This run uses the IHP SG13G2 PDK with a modified .lib file. The gates' delay, capacitance and power values were changed, so the results differ from those of the original IHP SG13G2. The other PDK files (.lef, .gds, wire RC) are unchanged.

`src/rtl/spi_pkg.sv`:
```
// Shared constants and types for the SPI slave bridge.
// Reset levels here describe an idle, deselected bus.
package spi_pkg;

  localparam int SPI_BYTE_W = 8;
  localparam int SPI_CNT_W  = 3;

  localparam logic SCLK_IDLE = 1'b0;
  localparam logic CSN_IDLE  = 1'b1;
  localparam logic MOSI_IDLE = 1'b0;

  typedef enum logic {
    ST_IDLE,
    ST_ACTIVE
  } spi_state_e;

endpackage

```
`src/rtl/sync_ff.sv`:
```
// Generic multi-flop synchronizer with async reset.
// Reset value lets each input settle to its idle level.
module sync_ff #(
  parameter int               WIDTH   = 1,
  parameter int               STAGES  = 2,
  parameter logic [WIDTH-1:0] RST_VAL = '0
) (
  input  logic             clk,
  input  logic             rst,
  input  logic [WIDTH-1:0] d,
  output logic [WIDTH-1:0] q
);

  logic [STAGES-1:0][WIDTH-1:0] chain_q;

  // shift the async input through the flop chain
  always_ff @(posedge clk or posedge rst) begin
    if (rst) begin
      chain_q <= {STAGES{RST_VAL}};
    end else begin
      chain_q <= {chain_q[STAGES-2:0], d};
    end
  end

  assign q = chain_q[STAGES-1];

endmodule

```
`src/rtl/spi_bridge.sv`:
```
// SPI mode-0 slave front end: oversampled RX byte assembly
// and TX serialization of the decoder's reply byte.
module spi_bridge
  import spi_pkg::*;
#(
  parameter int SYNC_STAGES = 2,
  parameter int LOAD_DELAY  = 2
) (
  input  logic                  clk,
  input  logic                  rst,
  input  logic                  sclk,
  input  logic                  cs_n,
  input  logic                  mosi,
  output logic                  miso,
  output logic                  miso_en,
  output logic                  byte_sync,
  output logic [SPI_BYTE_W-1:0] data_in,
  input  logic [SPI_BYTE_W-1:0] data_out,
  output logic                  frame_err
);

  localparam int LDW = $clog2(LOAD_DELAY + 1);
  localparam int FLW = SYNC_STAGES + 1;

  logic sclk_s, cs_s, mosi_s;
  logic sclk_q, cs_q;

  sync_ff #(
    .WIDTH  (1),
    .STAGES (SYNC_STAGES),
    .RST_VAL(SCLK_IDLE)
  ) u_sync_sclk (
    .clk(clk),
    .rst(rst),
    .d  (sclk),
    .q  (sclk_s)
  );

  sync_ff #(
    .WIDTH  (1),
    .STAGES (SYNC_STAGES),
    .RST_VAL(CSN_IDLE)
  ) u_sync_cs (
    .clk(clk),
    .rst(rst),
    .d  (cs_n),
    .q  (cs_s)
  );

  sync_ff #(
    .WIDTH  (1),
    .STAGES (SYNC_STAGES),
    .RST_VAL(MOSI_IDLE)
  ) u_sync_mosi (
    .clk(clk),
    .rst(rst),
    .d  (mosi),
    .q  (mosi_s)
  );

  // history flops for edge detection
  always_ff @(posedge clk or posedge rst) begin
    if (rst) begin
      sclk_q <= SCLK_IDLE;
      cs_q   <= CSN_IDLE;
    end else begin
      sclk_q <= sclk_s;
      cs_q   <= cs_s;
    end
  end

  // The synchronizer resets to "deselected", so a chip select
  // already low at reset release would look like a fresh fall.
  // Only accept cs_fall once a real high level has been seen.
  logic [FLW-1:0] flush_q;
  logic           armed_q;

  // flush the sync chain, then arm on a genuine idle level
  always_ff @(posedge clk or posedge rst) begin
    if (rst) begin
      flush_q <= '0;
      armed_q <= 1'b0;
    end else begin
      flush_q <= {flush_q[FLW-2:0], 1'b1};
      if (flush_q[FLW-1] && cs_s)
        armed_q <= 1'b1;
    end
  end

  logic rise, fall, cs_fall, cs_rise;

  assign rise    =  sclk_s & ~sclk_q;
  assign fall    = ~sclk_s &  sclk_q;
  assign cs_fall = ~cs_s & cs_q & armed_q;
  assign cs_rise =  cs_s & ~cs_q;

  spi_state_e                state_q;
  logic [SPI_CNT_W-1:0]      bit_cnt_q;
  logic [SPI_BYTE_W-2:0]     rx_q;
  logic [SPI_BYTE_W-1:0]     tx_q;
  logic [SPI_BYTE_W-1:0]     data_in_q;
  logic                      byte_sync_q;
  logic                      frame_err_q;
  logic                      miso_en_q;
  logic [LDW-1:0]            ld_cnt_q;
  logic                      load_now;

  assign load_now = (ld_cnt_q == LDW'(1));

  // frame FSM with bit counter, shifters and reply-load timer
  always_ff @(posedge clk or posedge rst) begin
    if (rst) begin
      state_q     <= ST_IDLE;
      bit_cnt_q   <= '0;
      rx_q        <= '0;
      tx_q        <= '0;
      data_in_q   <= '0;
      byte_sync_q <= 1'b0;
      frame_err_q <= 1'b0;
      miso_en_q   <= 1'b0;
      ld_cnt_q    <= '0;
    end else begin
      byte_sync_q <= 1'b0;
      frame_err_q <= 1'b0;
      if (ld_cnt_q != '0)
        ld_cnt_q <= ld_cnt_q - LDW'(1);
      if (load_now)
        tx_q <= data_out;
      if (byte_sync_q)
        ld_cnt_q <= LDW'(LOAD_DELAY);
      unique case (state_q)
        ST_IDLE: begin
          if (cs_fall) begin
            state_q   <= ST_ACTIVE;
            bit_cnt_q <= '0;
            rx_q      <= '0;
            tx_q      <= '0;
            miso_en_q <= 1'b1;
            ld_cnt_q  <= '0;
          end
        end
        ST_ACTIVE: begin
          if (cs_rise) begin
            state_q   <= ST_IDLE;
            miso_en_q <= 1'b0;
            bit_cnt_q <= '0;
            rx_q      <= '0;
            ld_cnt_q  <= '0;
            if (bit_cnt_q != '0)
              frame_err_q <= 1'b1;
          end else if (rise) begin
            rx_q      <= {rx_q[SPI_BYTE_W-3:0], mosi_s};
            bit_cnt_q <= bit_cnt_q + SPI_CNT_W'(1);
            if (bit_cnt_q == '1) begin
              data_in_q   <= {rx_q, mosi_s};
              byte_sync_q <= 1'b1;
            end
          end else if (fall && bit_cnt_q != '0 && !load_now) begin
            tx_q <= {tx_q[SPI_BYTE_W-2:0], 1'b0};
          end
        end
        default: state_q <= ST_IDLE;
      endcase
    end
  end

  assign miso      = tx_q[SPI_BYTE_W-1] & miso_en_q;
  assign miso_en   = miso_en_q;
  assign byte_sync = byte_sync_q;
  assign data_in   = data_in_q;
  assign frame_err = frame_err_q;

endmodule
```
`config.mk`:
```
export PLATFORM = ihp-sg13g2
export DESIGN_NAME = spi_bridge
export DESIGN_NICKNAME = d
export VERILOG_FILES = /design/src/rtl/spi_pkg.sv /design/src/rtl/sync_ff.sv /design/src/rtl/spi_bridge.sv
export SDC_FILE = /design/constraint.sdc
export NUM_CORES = 1
export LEC_CHECK = 0
export BUFFER_PORTS_ARGS = -buffer_cell sg13g2_buf_2
export CAP_MARGIN = 0
export CELL_PAD_IN_SITES_DETAIL_PLACEMENT = 0
export CELL_PAD_IN_SITES_GLOBAL_PLACEMENT = 2
export CORE_MARGIN = 25
export CORE_UTILIZATION = 44
export CTS_BUF_LIST = sg13g2_buf_4 sg13g2_buf_8
export DETAILED_ROUTE_END_ITERATION = 8
export LIB_FILES = /design/modified/sg13g2_stdcell_typ_1p20V_25C.lib
export PLACE_DENSITY_LB_ADDON = 0.1
export RECOVER_POWER = 25
export SLEW_MARGIN = 20
export SYNTH_ARGS = -nofsm -noshare
export SYNTH_HDL_FRONTEND = slang
export SYNTH_SLANG_ARGS = --single-unit
export TNS_END_PERCENT = 30
```
`constraint.sdc`:
```
create_clock -name clk -period 2.65 [get_ports clk]
set_clock_uncertainty 0.2 [all_clocks]
set_input_delay 0.1325 -clock clk [delete_from_list [all_inputs] [get_ports clk]]
set_output_delay 0.1325 -clock clk [all_outputs]
set_load 0.01 [all_outputs]
```
`ihp-sg13g2_excerpts/config.mk`:
```
# Some lines of ihp-sg13g2/config.mk
# The design's config.mk overrides what is set with ?=.
export DONT_USE_CELLS += \
sg13g2_lgcp_1 \
sg13g2_sighold \
sg13g2_slgcp_1 \
sg13g2_dfrbp_2
export IO_PLACER_V ?= Metal2
export IO_PLACER_H ?= Metal3
export CORE_MARGIN ?= 17.5
export PLACE_DENSITY ?= 0.65
export MIN_ROUTING_LAYER    ?= Metal2
export MAX_ROUTING_LAYER    ?= Metal5
```
`ihp-sg13g2_excerpts/tech.lef`:
```
# Some lines of ihp-sg13g2/lef/sg13g2_tech.lef
LAYER Metal1
  TYPE ROUTING ;
  DIRECTION HORIZONTAL ;
  PITCH 0.42 ;
  WIDTH 0.16 ;
END Metal1
LAYER Metal2
  TYPE ROUTING ;
  DIRECTION VERTICAL ;
  PITCH 0.48 ;
  WIDTH 0.20 ;
END Metal2
LAYER Metal3
  TYPE ROUTING ;
  DIRECTION HORIZONTAL ;
  PITCH 0.42 ;
  WIDTH 0.20 ;
END Metal3
LAYER Metal4
  TYPE ROUTING ;
  DIRECTION VERTICAL ;
  PITCH 0.48 ;
  WIDTH 0.20 ;
END Metal4
LAYER Metal5
  TYPE ROUTING ;
  DIRECTION HORIZONTAL ;
  PITCH 0.42 ;
  WIDTH 0.20 ;
END Metal5
# Some lines of ihp-sg13g2/lef/sg13g2_stdcell.lef
SITE CoreSite
  CLASS CORE ;
  SIZE 0.48 BY 3.78 ;
END CoreSite
```
`ihp-sg13g2_excerpts/setRC.tcl`:
```
# Some lines of ihp-sg13g2/setRC.tcl
# Resistance in kohm and capacitance in pF, per um of wire. Final timing uses extracted values instead.
set_layer_rc -layer Metal2 -resistance 2.53519E-03 -capacitance 1.69121E-04
set_layer_rc -layer Metal3 -resistance 1.54329E-03 -capacitance 1.82832E-04
set_layer_rc -layer Metal4 -resistance 6.31424E-04 -capacitance 1.66454E-04
set_layer_rc -layer Metal5 -resistance 6.84051E-04 -capacitance 8.57431E-05
set_wire_rc -signal -resistance 2.07259E-03 -capacitance 1.73072E-04
set_wire_rc -clock -resistance 2.48603E-03 -capacitance 1.44812E-04
```
`ihp-sg13g2_excerpts/modified/cells.lib`:
```
/* Modified .lib (not the original IHP SG13G2 values) */
/* Excerpt of the modified library that the flow read. Cells: for some kinds of gate, the type with
   the most total area after synthesis of run 1. It also covers part of the worst setup path after
   layout of run 1. Delay tables are given for some arcs of that path, cut to the rows and columns
   near its slews and loads. Of an arc's conditions, only those that set its delay on the path are
   kept. Further tables are examples, with their first few index points only. Other cells,
   attributes and tables are omitted. */
/* /design/modified/sg13g2_stdcell_typ_1p20V_25C.lib (modified) */
library (sg13g2_stdcell_typ_1p20V_25C) {
  delay_model : table_lookup;
  capacitive_load_unit (1,pf);
  leakage_power_unit : "1pW";
  time_unit : "1ns";
  voltage_unit : "1V";
  nom_voltage : 1.2;
  power_lut_template (POWER_7x7ds1) {
    variable_1 : input_transition_time;
    variable_2 : total_output_net_capacitance;
  }
  lu_table_template (TIMING_DELAY_7x7ds1) {
    variable_1 : input_net_transition;
    variable_2 : total_output_net_capacitance;
  }
  power_lut_template (passive_POWER_7x1ds1) {
    variable_1 : input_transition_time;
  }
  cell (sg13g2_a21oi_1) {
    area : 9.072;
    cell_leakage_power : 137.372;
    pin (Y) {
      direction : "output";
      function : "!((A1*A2)+B1)";
      max_capacitance : 0.3;
      timing () {
        related_pin : "A1";
        timing_sense : negative_unate;
        timing_type : combinational;
        cell_rise (TIMING_DELAY_7x7ds1) {
          index_1 ("0.0186, 0.0966");
          index_2 ("0.001, 0.0234");
          values ( \
            "0.0394046, 0.150111", \
            "0.0610242, 0.177376" \
          );
        }
      }
    }
    pin (A1) {
      direction : "input";
      capacitance : 0.0039181;
    }
    pin (A2) {
      direction : "input";
      capacitance : 0.00396434;
    }
    pin (B1) {
      direction : "input";
      capacitance : 0.00374178;
    }
  }
  cell (sg13g2_and3_1) {
    area : 12.7008;
    cell_leakage_power : 315.323;
    pin (X) {
      direction : "output";
      function : "(A*B*C)";
      max_capacitance : 0.3;
      timing () {
        related_pin : "C";
        timing_sense : positive_unate;
        timing_type : combinational;
        cell_rise (TIMING_DELAY_7x7ds1) {
          index_1 ("0.0186, 0.0966, 0.174");
          index_2 ("0.001, 0.0234");
          values ( \
            "0.115322, 0.199723", \
            "0.14784, 0.232972", \
            "0.171112, 0.257878" \
          );
        }
      }
    }
    pin (A) {
      direction : "input";
      capacitance : 0.00301751;
    }
    pin (B) {
      direction : "input";
      capacitance : 0.00299215;
    }
    pin (C) {
      direction : "input";
      capacitance : 0.00300175;
    }
  }
  cell (sg13g2_buf_1) {
    area : 7.2576;
    pin (X) {
      direction : "output";
      function : "A";
      max_capacitance : 0.3;
      timing () {
        related_pin : "A";
        timing_sense : positive_unate;
        timing_type : combinational;
        cell_fall (TIMING_DELAY_7x7ds1) {
          index_1 ("0.174, 0.3294, 0.6408");
          index_2 ("0.039, 0.0648");
          values ( \
            "0.295798, 0.381611", \
            "0.342032, 0.427941", \
            "0.405682, 0.491387" \
          );
        }
      }
    }
    pin (A) {
      direction : "input";
      capacitance : 0.00248973;
    }
  }
  cell (sg13g2_buf_4) {
    area : 14.5152;
    cell_leakage_power : 654.467;
    pin (X) {
      direction : "output";
      function : "A";
      max_capacitance : 1.2;
    }
    pin (A) {
      direction : "input";
      capacitance : 0.00407237;
    }
  }
  cell (sg13g2_dfrbpq_1) {
    area : 48.9888;
    cell_leakage_power : 811.72;
    pin (Q) {
      direction : "output";
      function : "IQ";
      max_capacitance : 0.3;
      timing () {
        related_pin : "CLK";
        timing_sense : non_unate;
        timing_type : rising_edge;
        cell_rise (TIMING_DELAY_7x7ds1) {
          index_1 ("0.0186, 0.0966, 0.174");
          index_2 ("0.001, 0.0234");
          values ( \
            "0.200079, 0.283592", \
            "0.24817, 0.332419", \
            "0.281027, 0.36512" \
          );
        }
      }
    }
    pin (CLK) {
      direction : "input";
      capacitance : 0.00357289;
      internal_power () {
        rise_power (passive_POWER_7x1ds1) {
          index_1 ("0.0186, 0.0966");
          values ( \
            "0.00806416, 0.00778216" \
          );
        }
      }
    }
    pin (D) {
      direction : "input";
      capacitance : 0.00183131;
    }
    pin (RESET_B) {
      direction : "input";
      capacitance : 0.00656179;
    }
    ff (IQ,IQN) {
      clear : "RESET_B'";
      clocked_on : "CLK";
      next_state : "D";
    }
  }
  cell (sg13g2_inv_1) {
    area : 5.4432;
    cell_leakage_power : 76.8639;
    pin (Y) {
      direction : "output";
      function : "!(A)";
      max_capacitance : 0.3;
      timing () {
        related_pin : "A";
        timing_sense : negative_unate;
        timing_type : combinational;
        cell_rise (TIMING_DELAY_7x7ds1) {
          index_1 ("0.0186, 0.0966");
          index_2 ("0.001, 0.0234, 0.039");
          values ( \
            "0.0183026, 0.0755582, 0.114042", \
            "0.0354517, 0.113367, 0.153384" \
          );
        }
      }
    }
    pin (A) {
      direction : "input";
      capacitance : 0.00275275;
    }
  }
  cell (sg13g2_mux2_1) {
    area : 18.144;
    cell_leakage_power : 391.679;
    pin (X) {
      direction : "output";
      function : "(!S*A0)+(S*A1)";
      max_capacitance : 0.3;
      timing () {
        related_pin : "S";
        timing_sense : negative_unate;
        timing_type : combinational;
        when : "(A0 * !A1)";
        cell_rise (TIMING_DELAY_7x7ds1) {
          index_1 ("0.174, 0.3294");
          index_2 ("0.001, 0.0234, 0.039");
          values ( \
            "0.259447, 0.365506, 0.432242", \
            "0.304421, 0.410579, 0.477409" \
          );
        }
      }
      internal_power () {
        related_pin : "S";
        rise_power (POWER_7x7ds1) {
          index_1 ("0.0186, 0.0966, 0.174");
          index_2 ("0.001, 0.0234");
          values ( \
            "0.0104383, 0.010876", \
            "0.0103332, 0.0107487", \
            "0.0102974, 0.0106314" \
          );
        }
      }
    }
    pin (A0) {
      direction : "input";
      capacitance : 0.00344788;
    }
    pin (A1) {
      direction : "input";
      capacitance : 0.00357692;
    }
    pin (S) {
      direction : "input";
      capacitance : 0.00626238;
    }
  }
  cell (sg13g2_nand2_1) {
    area : 7.2576;
    cell_leakage_power : 116.994;
    pin (Y) {
      direction : "output";
      function : "!(A*B)";
      max_capacitance : 0.3;
      internal_power () {
        related_pin : "B";
        rise_power (POWER_7x7ds1) {
          index_1 ("0.0186, 0.0966");
          index_2 ("0.001, 0.0234, 0.039");
          values ( \
            "0.00178388, 0.0019188, 0.00189623", \
            "0.00164437, 0.00179431, 0.00179907" \
          );
        }
      }
    }
    pin (A) {
      direction : "input";
      capacitance : 0.00294365;
    }
    pin (B) {
      direction : "input";
      capacitance : 0.00303768;
    }
  }
  cell (sg13g2_nand3_1) {
    area : 9.072;
    pin (Y) {
      direction : "output";
      function : "!(A*B*C)";
      max_capacitance : 0.3;
      timing () {
        related_pin : "C";
        timing_sense : negative_unate;
        timing_type : combinational;
        cell_fall (TIMING_DELAY_7x7ds1) {
          index_1 ("0.0186, 0.0966");
          index_2 ("0.0234, 0.039");
          values ( \
            "0.161711, 0.239772", \
            "0.187961, 0.26644" \
          );
        }
      }
    }
    pin (A) {
      direction : "input";
      capacitance : 0.00293737;
    }
    pin (B) {
      direction : "input";
      capacitance : 0.00306968;
    }
    pin (C) {
      direction : "input";
      capacitance : 0.00303875;
    }
  }
  cell (sg13g2_nor2b_2) {
    area : 12.7008;
    cell_leakage_power : 499.391;
    pin (Y) {
      direction : "output";
      function : "!(A+!B_N)";
      max_capacitance : 0.6;
      timing () {
        related_pin : "B_N";
        timing_sense : positive_unate;
        timing_type : combinational;
        cell_rise (TIMING_DELAY_7x7ds1) {
          index_1 ("0.0186, 0.0966");
          index_2 ("0.001, 0.0468");
          values ( \
            "0.106838, 0.291016", \
            "0.158554, 0.342893" \
          );
        }
      }
    }
    pin (A) {
      direction : "input";
      capacitance : 0.00663583;
    }
    pin (B_N) {
      direction : "input";
      capacitance : 0.00313615;
    }
  }
  cell (sg13g2_o21ai_1) {
    area : 9.072;
    cell_leakage_power : 183.628;
    pin (Y) {
      direction : "output";
      function : "!((A1+A2)*B1)";
      max_capacitance : 0.3;
      timing () {
        related_pin : "A1";
        timing_sense : negative_unate;
        timing_type : combinational;
        cell_rise (TIMING_DELAY_7x7ds1) {
          index_1 ("0.0186, 0.0966, 0.174");
          index_2 ("0.001, 0.0234");
          values ( \
            "0.0748625, 0.250462", \
            "0.10679, 0.286756", \
            "0.12755, 0.317817" \
          );
        }
      }
    }
    pin (A1) {
      direction : "input";
      capacitance : 0.00397843;
    }
    pin (A2) {
      direction : "input";
      capacitance : 0.00394191;
    }
    pin (B1) {
      direction : "input";
      capacitance : 0.00378736;
    }
  }
  cell (sg13g2_or3_1) {
    area : 12.7008;
    cell_leakage_power : 273.108;
    pin (X) {
      direction : "output";
      function : "(A+B+C)";
      max_capacitance : 0.3;
      timing () {
        related_pin : "A";
        timing_sense : positive_unate;
        timing_type : combinational;
        cell_rise (TIMING_DELAY_7x7ds1) {
          index_1 ("0.0186, 0.0966, 0.174");
          index_2 ("0.001, 0.0234, 0.039");
          values ( \
            "0.0910245, 0.186398, 0.248029", \
            "0.148673, 0.244603, 0.306177", \
            "0.187867, 0.285336, 0.346857" \
          );
        }
      }
    }
    pin (A) {
      direction : "input";
      capacitance : 0.00298336;
    }
    pin (B) {
      direction : "input";
      capacitance : 0.00290677;
    }
    pin (C) {
      direction : "input";
      capacitance : 0.00276354;
    }
  }
  cell (sg13g2_tiehi) {
    area : 7.2576;
    cell_leakage_power : 70.26;
    pin (L_HI) {
      direction : "output";
      function : "1";
    }
  }
  cell (sg13g2_xnor2_1) {
    area : 14.5152;
    cell_leakage_power : 397.325;
    pin (Y) {
      direction : "output";
      function : "!(A^B)";
      max_capacitance : 0.3;
      timing () {
        related_pin : "A";
        timing_sense : non_unate;
        timing_type : combinational;
        cell_rise (TIMING_DELAY_7x7ds1) {
          index_1 ("0.0186, 0.0966, 0.174");
          index_2 ("0.001, 0.0234");
          values ( \
            "0.0663632, 0.227426", \
            "0.0999641, 0.266671", \
            "0.120838, 0.300568" \
          );
        }
      }
    }
    pin (A) {
      direction : "input";
      capacitance : 0.00550935;
    }
    pin (B) {
      direction : "input";
      capacitance : 0.00498654;
    }
  }
}
```
(results with the modified .lib)
Use of the excerpt's cells after synthesis of run 1
Instances and area
  dfrbpq_1: number 44, area 2155.5 sq um
  mux2_1: number 17, area 308.4 sq um
  nand2_1: number 23, area 166.9 sq um
  a21oi_1: number 16, area 145.2 sq um
  o21ai_1: number 6, area 54.4 sq um
  and3_1: number 4, area 50.8 sq um
  inv_1: number 9, area 49.0 sq um
  nand3_1: number 5, area 45.4 sq um
  nor2b_2: number 3, area 38.1 sq um
  buf_4: number 2, area 29.0 sq um
  or3_1: number 2, area 25.4 sq um
  xnor2_1: number 1, area 14.5 sq um
  buf_1: number 1, area 7.3 sq um
  tiehi: number 1, area 7.3 sq um
  types not in the excerpt (10): number 24, area 225.0 sq um
  total: number 158, area 3322.2 sq um

Cell delays on the worst setup path of the routed design of run 1
Extracted parasitics: loads include the wires, and delays are computed at the effective capacitance, not at the whole load.
Launch
  path kind: register -> register
  launch clock arrival: 0.3670 ns
Arc by arc
  dfrbpq_1: timing arc CLK -> Q, edge in and out rise -> rise, wire delay to the input 0.0000 ns, slew at the input 0.0711 ns, fanout 4, load capacitance 0.0165 pF, cell delay 0.2905 ns
  nor2b_2: timing arc B_N -> Y, edge in and out rise -> rise, wire delay to the input 0.0001 ns, slew at the input 0.0961 ns, fanout 3, load capacitance 0.0123 pF, cell delay 0.2036 ns
  and3_1: timing arc C -> X, edge in and out rise -> rise, wire delay to the input 0.0001 ns, slew at the input 0.0982 ns, fanout 3, load capacitance 0.0127 pF, cell delay 0.1928 ns
  nand3_1: timing arc C -> Y, edge in and out rise -> fall, wire delay to the input 0.0000 ns, slew at the input 0.0780 ns, fanout 4, load capacitance 0.0295 pF, cell delay 0.2122 ns
  buf_1: timing arc A -> X, edge in and out fall -> fall, wire delay to the input 0.0004 ns, slew at the input 0.2200 ns, fanout 6, load capacitance 0.0408 pF, cell delay 0.3152 ns
  mux2_1: timing arc S -> X, edge in and out fall -> rise, wire delay to the input 0.0004 ns, slew at the input 0.1973 ns, fanout 1, load capacitance 0.0035 pF, cell delay 0.2778 ns
At the end point
  arrival time: 1.8601 ns
  required time: 2.6683 ns
  setup slack: 0.8082 ns

(results with the modified .lib)
==> flow_metrics.tcl, run 1 <==
set metrics [dict create \
    critPathKind "flip-flop to flip-flop" \
    ys_types 24 \
    htreeDepth 3 \
    overflow 0 \
    p_clk_share_pct 29.1 \
    crit_slowest_cell "buf_1" \
    fin_hold_ws_ns 0.0650 \
    path_buf_inv 1 \
    crit_required_ns 2.67 \
    holdPathStages 0 \
    regArea_mm2 0.00216 \
    drive_gt1_share_pct 15.1 \
    grt_usage_pct 3.91 \
    clkSinkCount 44 \
    fillers 393 \
    post_cts.repair.setup_buffers 0 \
    grt_pass1_vias 1353 \
    clk_path_buf_depth 2 \
    synthesis.area_mm2 0.00332 \
    status "finished, final reports clean" \
    p_leak_nw 294 \
    fmax_mhz 543 \
    antennaDiodeCount 0 \
    total_power_mw 1.14 \
    cp_top_family "simple AND/OR/NAND/NOR gates" \
    fin_area_mm2 0.00393 \
    core_area_mm2 0.00719 \
    gp_congestion 0.465 \
    drt_iter0_drc 62 \
    cts_buffers 9 \
    fp.dieW_um 137 \
    slowest_delay_ns 0.32 \
    netlist_instances 158 \
    slew_headroom_pct 77.7 \
    arrival_ns 1.86 \
    dp_hpwl_um 3700 \
    maxSlewViolCount 0 \
    taps 0 \
    area_delta_synth_final_pct 18.2 \
    route.antenna.remaining_nets 0 \
    hold_viol 0 \
    powerDensity_mw_per_mm2 290 \
    tightest_slew_ns 0.559 \
    internal-power_uw 897 \
    cts_hold_buf 12 \
    hp-class "flip-flop to flip-flop" \
    die_area_mm2 0.0187 \
    wl_per_cell_um 24.1 \
    cts_tree "built" \
    clkLatencyLatePin_ns 0.37 \
    fin_cells 212 \
    worstSetupPathDepth 5 \
    ys_warn_count 1 \
    p_sw_share_pct 21.3 \
    grt_pass1_wl_um 8250 \
    crit_chain "nor2b_2 -> and3_1 -> nand3_1 -> buf_1 -> mux2_1" \
    die_y_um 137 \
    antenna_found_initial 0 \
    p_seq_share_pct 61.9 \
    dp.cells 187 \
    start_kind "flip-flop" \
    min_period_ns 1.84 \
    p_sw_uw 243 \
    viasPerCell 5.77 \
    drv_fanout 0 \
    place_area_mm2 0.00356 \
    rsz0062_at_grt "no" \
    finalSetupTns_ns 0 \
    pwr-share-comb_pct 9.1 \
    crit_path_end_kind "flip-flop" \
    ios 25 \
    via_count 1223 \
    setup_violations 0 \
    ir_drop_mv 1.61 \
    cts-resized-gates 0 \
    clk_pin_slew_ns 0.07 \
    maxCapViolations 0 \
    reg2regPathDepth 5 \
    drt_first_pass_iters 4 \
    critical_path_peak_fanout 6 \
    drc 0 \
    metal3_length_um 2290 \
    multi_input_area_mm2 0.00106 \
    final_nets 223 \
    metal4_length_um 32 \
    drt-metal2-wl_um 2780 \
    portBuffers 24 \
    finalCritPeriodShare_pct 69.5 \
    grt_max_degree 9 \
    syn_area_per_cell_um2 21.0 \
    start_util_pct 46.2 \
    num_rows 22 \
    drt_wl_total_um 5100 \
    ys_seq_area_share_pct 64.9 \
    synth_seq_cells 44 \
    clock-root-buffer "buf_4" \
    synthesis.nets 171 \
]
## power by group through the flow
stage / combinational, mW / clock, mW / sequential, mW
floorplan: 0.0690 / 0 / 0.714
global placement: 0.0938 / 0 / 0.719
detailed placement: 0.0946 / 0 / 0.719
CTS: 0.105 / 0.343 / 0.705
global route: 0.115 / 0.365 / 0.709
finish: 0.103 / 0.332 / 0.706
## final cells by class
class	instances	share of cell area, %
flip-flops and latches	44	54.9
inverters	9	1.25
multi-input cells	100	27.0
repair buffers	45	11.9
tie cells	1	0.185
clock buffers	13	4.80
## cell families after synthesis
family | share of synthesized area [%]
and+or+nand+nor | 15.9
DFF | 64.9
AOI/OAI and AO/OA | 6.39
muxes | 9.28
buffers and inverters | 2.84
xor gates and xnor gates | 0.437
other | 0.218
## synthesized netlist by cell type, drive strengths merged
| master | instances | area (um2) |
|---|---|---|
| xnor2 | 1 | 14.5 |
| nor2b | 5 | 56.2 |
| nor4 | 1 | 10.9 |
| nand3b | 1 | 12.7 |
| and2 | 3 | 27.2 |
| or3 | 2 | 25.4 |
| nand4 | 2 | 21.8 |
| a21o | 1 | 12.7 |
| or2 | 1 | 9.07 |
| nor2 | 3 | 21.8 |
| nand2 | 23 | 167 |
| mux2 | 17 | 308 |
| dfrbpq | 44 | 2160 |
| nand3 | 5 | 45.4 |
| nand2b | 9 | 81.6 |
| a21oi | 16 | 145 |
| o21ai | 6 | 54.4 |
| buf | 4 | 45.4 |
| inv | 9 | 49.0 |
| and3 | 4 | 50.8 |
| tiehi | 1 | 7.26 |
## worst register-to-register path: cells and delay by family (launching register included)
family,cells,stage delay [ns]
buffers and inverters,1,0.32
DFF,1,0.29
and+or+nand+nor,3,0.60
muxes,1,0.28
## cells in the final DEF (no fill, tap or decap)
master         instances
or2_1                  1
tiehi                  1
nand2_1               23
buf_4                 13
a21oi_1               16
buf_1                 16
dfrbpq_1              44
nor2b_1                3
a21o_1                 1
nor2_1                 3
nand4_1                2
mux2_1                17
buf_2                 17
dlygate4sd3_1         12
o21ai_1                6
nor2b_2                2
nand3_1                5
nand3b_1               1
and2_1                 3
nand2b_1               9
and3_1                 4
or3_1                  2
inv_1                  9
nor4_1                 1
xnor2_1                1
## metal layers
layer	up-vias	GRT usage [%]	share of wire (%)
Metal3	6	6.23	45
Metal1	672	-	-
Metal5	-	0	0
Metal2	545	9.79	55
Metal4	0	0	0.63
## state kept, by name, indices dropped and copies added, names as in the netlist, 2 cells and up
register and flops:
tx_q 8, data_in 8, ld_cnt_q 2, bit_cnt_q 3
rx_q 7, flush_q 3
## path summary, 6_finish.rpt
check	start	to	slack [ns]
min in group asynchronous	rst	data_in[2]	0.53
max in group asynchronous	rst	sclk_q	0.92
worst min-delay path	flush_q[0]	flush_q[1]	0.06
worst max register to register	u_sync_sclk.q	data_in[6]	0.81
worst max-delay path	u_sync_sclk.q	data_in[6]	0.81
worst min register to register	flush_q[0]	flush_q[1]	0.06
## per-stage QoR
step	util [%]	worst slack, ns
floorplan	-	1.12
global placement	49.6	0.878
detailed placement	49.6	0.809
CTS	54.9	0.782
global route	54.7	0.662
finish	54.7	0.808
Note: power is estimated with default switching activity, not from simulation.
==> run 2, diff against run 1 <==
Settings changed: ABC_AREA set to 1, CORE_UTILIZATION 44 to 40.
Clock period 2.65 ns to 1.7 ns, I/O delays scaled along.
(results with the modified .lib)
==> run 2 against run 1 <==
Effect of this change:
- sequential power increased by 47%
- worst setup slack got worse by 0.58 ns
- utilization decreased by 5.5 points
==> flow_metrics.tcl, run 2 <==
set metrics [dict create \
    clk_pin_slew_ns 0.07 \
    ios 25 \
    grt_usage_pct 3.71 \
    drt-metal2-wl_um 2760 \
    wl_per_cell_um 19.8 \
    reg2regPathDepth 6 \
    num_rows 24 \
    finalSetupTns_ns 0 \
    fp.dieW_um 144 \
    ys_types 21 \
    overflow 0 \
    drc 0 \
    grt_pass1_vias 1530 \
    topRoutingLayerUsed "Metal4" \
    critical_path_peak_fanout 8 \
    clkSinkCount 44 \
    synth_largest_area_cell "dfrbpq_1" \
    cts_buffers 9 \
    post_cts.repair.setup_buffers 0 \
    gp_congestion 0.464 \
    grt_max_degree 9 \
    worstSetupPathDepth 4 \
    core_area_mm2 0.00849 \
    grt_pass1_wl_um 8910 \
    drv_fanout 0 \
    clk_path_buf_depth 2 \
    p_leak_nw 377 \
    yosys_most_used_dff "dfrbpq_1" \
    metal4_length_um 44 \
    maxCapViolations 0 \
    cp_top_family "buffers and inverters" \
    ys_warn_count 1 \
    viasPerCell 5.29 \
    ys_top_cells_by_area "dfrbpq_1 61%, nand2_1 13%, nand2_2 8.3%" \
    status "finished, final reports clean" \
    portBuffers 24 \
    min_period_ns 1.47 \
    final_nets 277 \
    synth_top_area_share_pct 60.6 \
    netlist_instances 205 \
    rsz0062_at_grt "no" \
    metal3_length_um 2470 \
    cts-resized-gates 0 \
    taps 0 \
    cts_tree "built" \
    maxSlewViolCount 0 \
    syn_area_per_cell_um2 17.4 \
    htreeDepth 3 \
    area_delta_synth_final_pct 17.4 \
    drive_gt1_share_pct 24.1 \
    finalCritPeriodShare_pct 86.7 \
    die_y_um 144 \
    crit_chain "dlygate4sd3_1 -> buf_2 -> inv_1 -> buf_1" \
    crit_slowest_cell "dlygate4sd3_1" \
    crit_required_ns 1.56 \
    ir_drop_mv 3.80 \
    setup_violations 0 \
    antennaDiodeCount 0 \
    die_area_mm2 0.0208 \
    dp_hpwl_um 4020 \
    slew_headroom_pct 82.8 \
    drt_first_pass_iters 4 \
    start_util_pct 41.9 \
    via_count 1406 \
    start_kind "primary input" \
    arrival_ns 1.33 \
    ys_seq_area_share_pct 60.6 \
    final_cell_mix "67 x nand2_1, 44 x dfrbpq_1, 26 x nand2_2" \
    crit_path_end_kind "asynchronous set/reset pin" \
    route.antenna.remaining_nets 0 \
    holdPathStages 0 \
    drt_wl_total_um 5280 \
    finish.utilization_pct 49.2 \
    clock-root-buffer "buf_4" \
    cts_hold_buf 12 \
    path_buf_inv 4 \
    synth_seq_cells 44 \
    fillers 491 \
    hp-class "flip-flop to flip-flop" \
    powerDensity_mw_per_mm2 404 \
    slowest_delay_ns 0.54 \
    tightest_slew_ns 0.433 \
    clkLatencyLatePin_ns 0.37 \
    hold_viol 0 \
    fmax_mhz 679 \
    synthesis.nets 218 \
    synthesis.area_mm2 0.00356 \
    ys_top_cells_by_count "66 x nand2_1, 44 x dfrbpq_1, 27 x nand2_2" \
    antenna_found_initial 0 \
    drt_iter0_drc 59 \
    critPathKind "primary input to asynchronous set/reset pin" \
    final_common_cell "nand2_1" \
    synth_most_common_cell "nand2_1" \
]
run 2: cell types whose count changed after synthesis, sizes merged, moves of 3 or more:
cell / change
and3: -4
and2: -3
mux2: -17
o21ai: -5
inv: +17
a21oi: -12
nand4: +5
nand2b: -7
nor2b: -5
nand3: +9
nand2: +70
run 2: report_power, final:
part | switching, mW | internal, mW | total [mW]
registers | 0.0142 | 1.03 | 1.04
logic | 0.0794 | 0.0443 | 0.124
clock network | 0.264 | 0.258 | 0.523
total | 0.358 | 1.33 | 1.69
run 2: cell families (layout without fill, tap and decap cells):
group,after synthesis,in the layout,share of synthesized area (%)
AOI/OAI and AO/OA,7,7,2.09
and+or+nand+nor,122,122,29.5
DFF,44,44,60.6
buffers and inverters,31,92,7.70
other,1,1,0.204
run 2: final cells by class:
type	count	area, um2	area share (%)
inverters	26	180	4.30
flip-flops and latches	44	2160	51.6
repair buffers	53	528	12.6
tie cells	1	7.26	0.174
multi-input cells	129	1120	26.8
clock buffers	13	189	4.52
run 2: final timing paths:
path,from,endpoint,slack (ns)
worst max-delay path,rst,rx_q[2],0.23
worst min-delay path,u_sync_cs.chain_q[0],u_sync_cs.q,0.06
worst max register to register,state_q,data_in[2],0.28
worst min register to register,u_sync_cs.chain_q[0],u_sync_cs.q,0.06
max in group clk,state_q,data_in[2],0.28
min in group asynchronous,rst,tx_q[1],0.50
run 2: per-layer routing:
layer | vias up | track usage (%)
Metal5 | - | 0
Metal2 | 600 | 8.55
Metal4 | 0 | 0
Metal3 | 13 | 6.50
Metal1 | 793 | -
run 2: per-stage QoR:
step / instances / worst slack [ns] / instance area (um2) / hold slack [ns] / power, mW
global placement: 241 / 0.315 / 3810 / 0.0174 / 1.17
detailed placement: 241 / 0.284 / 3810 / 0.0172 / 1.18
floorplan: 205 / 0.221 / 3560 / -0.0737 / 1.14
finish: 266 / 0.226 / 4180 / 0.0636 / 1.69
CTS: 266 / 0.200 / 4200 / 0.0652 / 1.71
global route: 266 / 0.137 / 4180 / 0.0761 / 1.77
==> run 3, diff against run 2 <==
Settings changed: CORE_ASPECT_RATIO set to 1.5.
(results with the modified .lib)
==> run 3 against run 2 <==
Effect of this change:
- clock power hardly changed
- worst setup slack gained 0.022 ns
- power grew 0.50%
- sequential share of layout area fell by 0.42 points
- first-iteration DRC count grew 14%
- utilization shrank 0.53 points
- combinational power increased by 5%
- routed wire length increased by 8.5%
- maximum frequency is 1.5% higher
- critical endpoint is now tx_q[2]
- largest cell class unchanged
- largest power group unchanged
==> flow_metrics.tcl, run 3 (same netlist as run 2, synthesis figures left out) <==
set metrics [dict create \
    cp_top_family "buffers and inverters" \
    grt_pass1_vias 1516 \
    hold_start "flush_q[0]" \
    drt_first_pass_iters 4 \
    setup_violations 0 \
    drt-metal2-wl_um 3300 \
    drc 0 \
    path_buf_inv 5 \
    finalSetupTns_ns 0 \
    grt_pass1_wl_um 9580 \
    route.antenna.remaining_nets 0 \
    final_common_cell "nand2_1" \
    finalCritPeriodShare_pct 85.4 \
    antenna_found_initial 0 \
    clock-root-buffer "buf_4" \
    crit_required_ns 1.68 \
    drv_fanout 0 \
    min_to "flush_q[1]" \
    reg2reg_to "data_in[0]" \
    overflow 0 \
    die_y_um 166 \
    wl_per_cell_um 21.4 \
    slew_headroom_pct 88.0 \
    powerDensity_mw_per_mm2 403 \
    clk_path_buf_depth 2 \
    metal4_length_um 100 \
    viasPerCell 5.33 \
    antennaDiodeCount 0 \
    fp.dieW_um 127 \
    tightest_slew_ns 0.301 \
    rrSetupSlack_ns 0.30 \
    cp_common_cell "buf_2" \
    ios 25 \
    rsz0062_at_grt "no" \
    status "finished, final reports clean" \
    post_cts.repair.setup_buffers 0 \
    final_cell_mix "67 x nand2_1, 44 x dfrbpq_1, 26 x nand2_2" \
    start_kind "primary input" \
    clkLatencyLatePin_ns 0.38 \
    fmax_mhz 689 \
    hp-class "flip-flop to flip-flop" \
    grt_max_degree 9 \
    drt_wl_total_um 5730 \
    crit_chain "dlygate4sd3_1 -> buf_2 -> inv_1 -> buf_2 -> buf_2" \
    gp_congestion 0.492 \
    cts_buffers 9 \
    reg2regPathDepth 7 \
    arrival_ns 1.44 \
    taps 0 \
    dp_hpwl_um 4390 \
    die_area_mm2 0.0210 \
    cts_tree "built" \
    area_delta_synth_final_pct 18.3 \
    hold_viol 0 \
    slowest_delay_ns 0.55 \
    holdPathStages 0 \
    fin_area_mm2 0.00421 \
    clkSinkCount 44 \
    start_util_pct 41.1 \
    portBuffers 24 \
    critPathKind "primary input to asynchronous set/reset pin" \
    clk_pin_slew_ns 0.07 \
    maxCapViolations 0 \
    place_area_mm2 0.00385 \
    core_area_mm2 0.00865 \
    fin_cells 267 \
    num_rows 30 \
    maxSlewViolCount 0 \
    drive_gt1_share_pct 26.6 \
    critical_path_peak_fanout 8 \
    metal3_length_um 2330 \
    min_period_ns 1.45 \
    dp.cells 242 \
    ir_drop_mv 4.93 \
    crit_path_end_kind "asynchronous set/reset pin" \
    crit_slowest_cell "dlygate4sd3_1" \
    drt_iter0_drc 67 \
    final_nets 278 \
    p_leak_nw 378 \
    htreeDepth 3 \
    grt_usage_pct 4.25 \
    r2r-start "state_q" \
    via_count 1424 \
]
run 3: cell count changes in the layout (fill, tap and decap cells not counted), sizes merged:
| cell | delta |
|---|---|
| buf | +1 |
run 3: how the worst max path moves through the flow:
| stage | startpoint | depth (start not counted) | to | slack [ns] |
|---|---|---|---|---|
| 2_1_floorplan | rst | 1 | armed_q | 0.22 |
| 3_3_place_gp | state_q | 7 | data_in[7] | 0.36 |
| 3_5_place_dp | state_q | 8 | bit_cnt_q[1] | 0.32 |
| 4_1_cts | rst | 5 | tx_q[2] | 0.25 |
| 5_1_grt | cs_q | 7 | bit_cnt_q[1] | 0.18 |
| 6_report | rst | 5 | tx_q[2] | 0.25 |
run 3: final cells by class:
type / count / area, um2
clock buffer: 13 / 189
multi-input combinational: 129 / 1120
fill: 539 / 4440
inverter: 26 / 180
timing repair buffer: 54 / 562
sequential: 44 / 2160
tie: 1 / 7.26
run 3: repair_timing:
action,in CTS,in global routing
hold buffers,12,0
gates resized for setup,0,0
endpoints found under the hold margin,14,0
run 3: power breakdown:
part,switching [mW],internal [mW]
sequential,0.0148,1.03
clock,0.266,0.258
combinational,0.0822,0.0477
total,0.363,1.33
run 3: worst register-to-register path, stage delays in order (launching register included):
cell and delay [ns]:
dfrbpq_1 0.31, inv_4 0.05, a21oi_2 0.11, nand3_1 0.21, inv_8 0.04, buf_2 0.23
nand2_2 0.07, nand2_2 0.03
run 3: routing by layer:
layer,track usage [%],vias to the layer above,part of all wire [%]
Metal1,-,793,-
Metal3,6.04,14,41
Metal2,11.6,617,58
Metal5,0,-,0
Metal4,0,0,1.7
run 3: metrics by stage:
stage          hold slack, ns  utilization, %  worst slack, ns  power (mW)
4_1_cts                0.0701            48.9            0.247        1.72
3_3_place_gp           0.0195            44.4            0.360        1.18
2_1_floorplan         -0.0737               -            0.221        1.14
3_5_place_dp           0.0188            44.4            0.323        1.18
5_1_grt                0.0777            48.7            0.179        1.77
6_report               0.0670            48.7            0.248        1.70
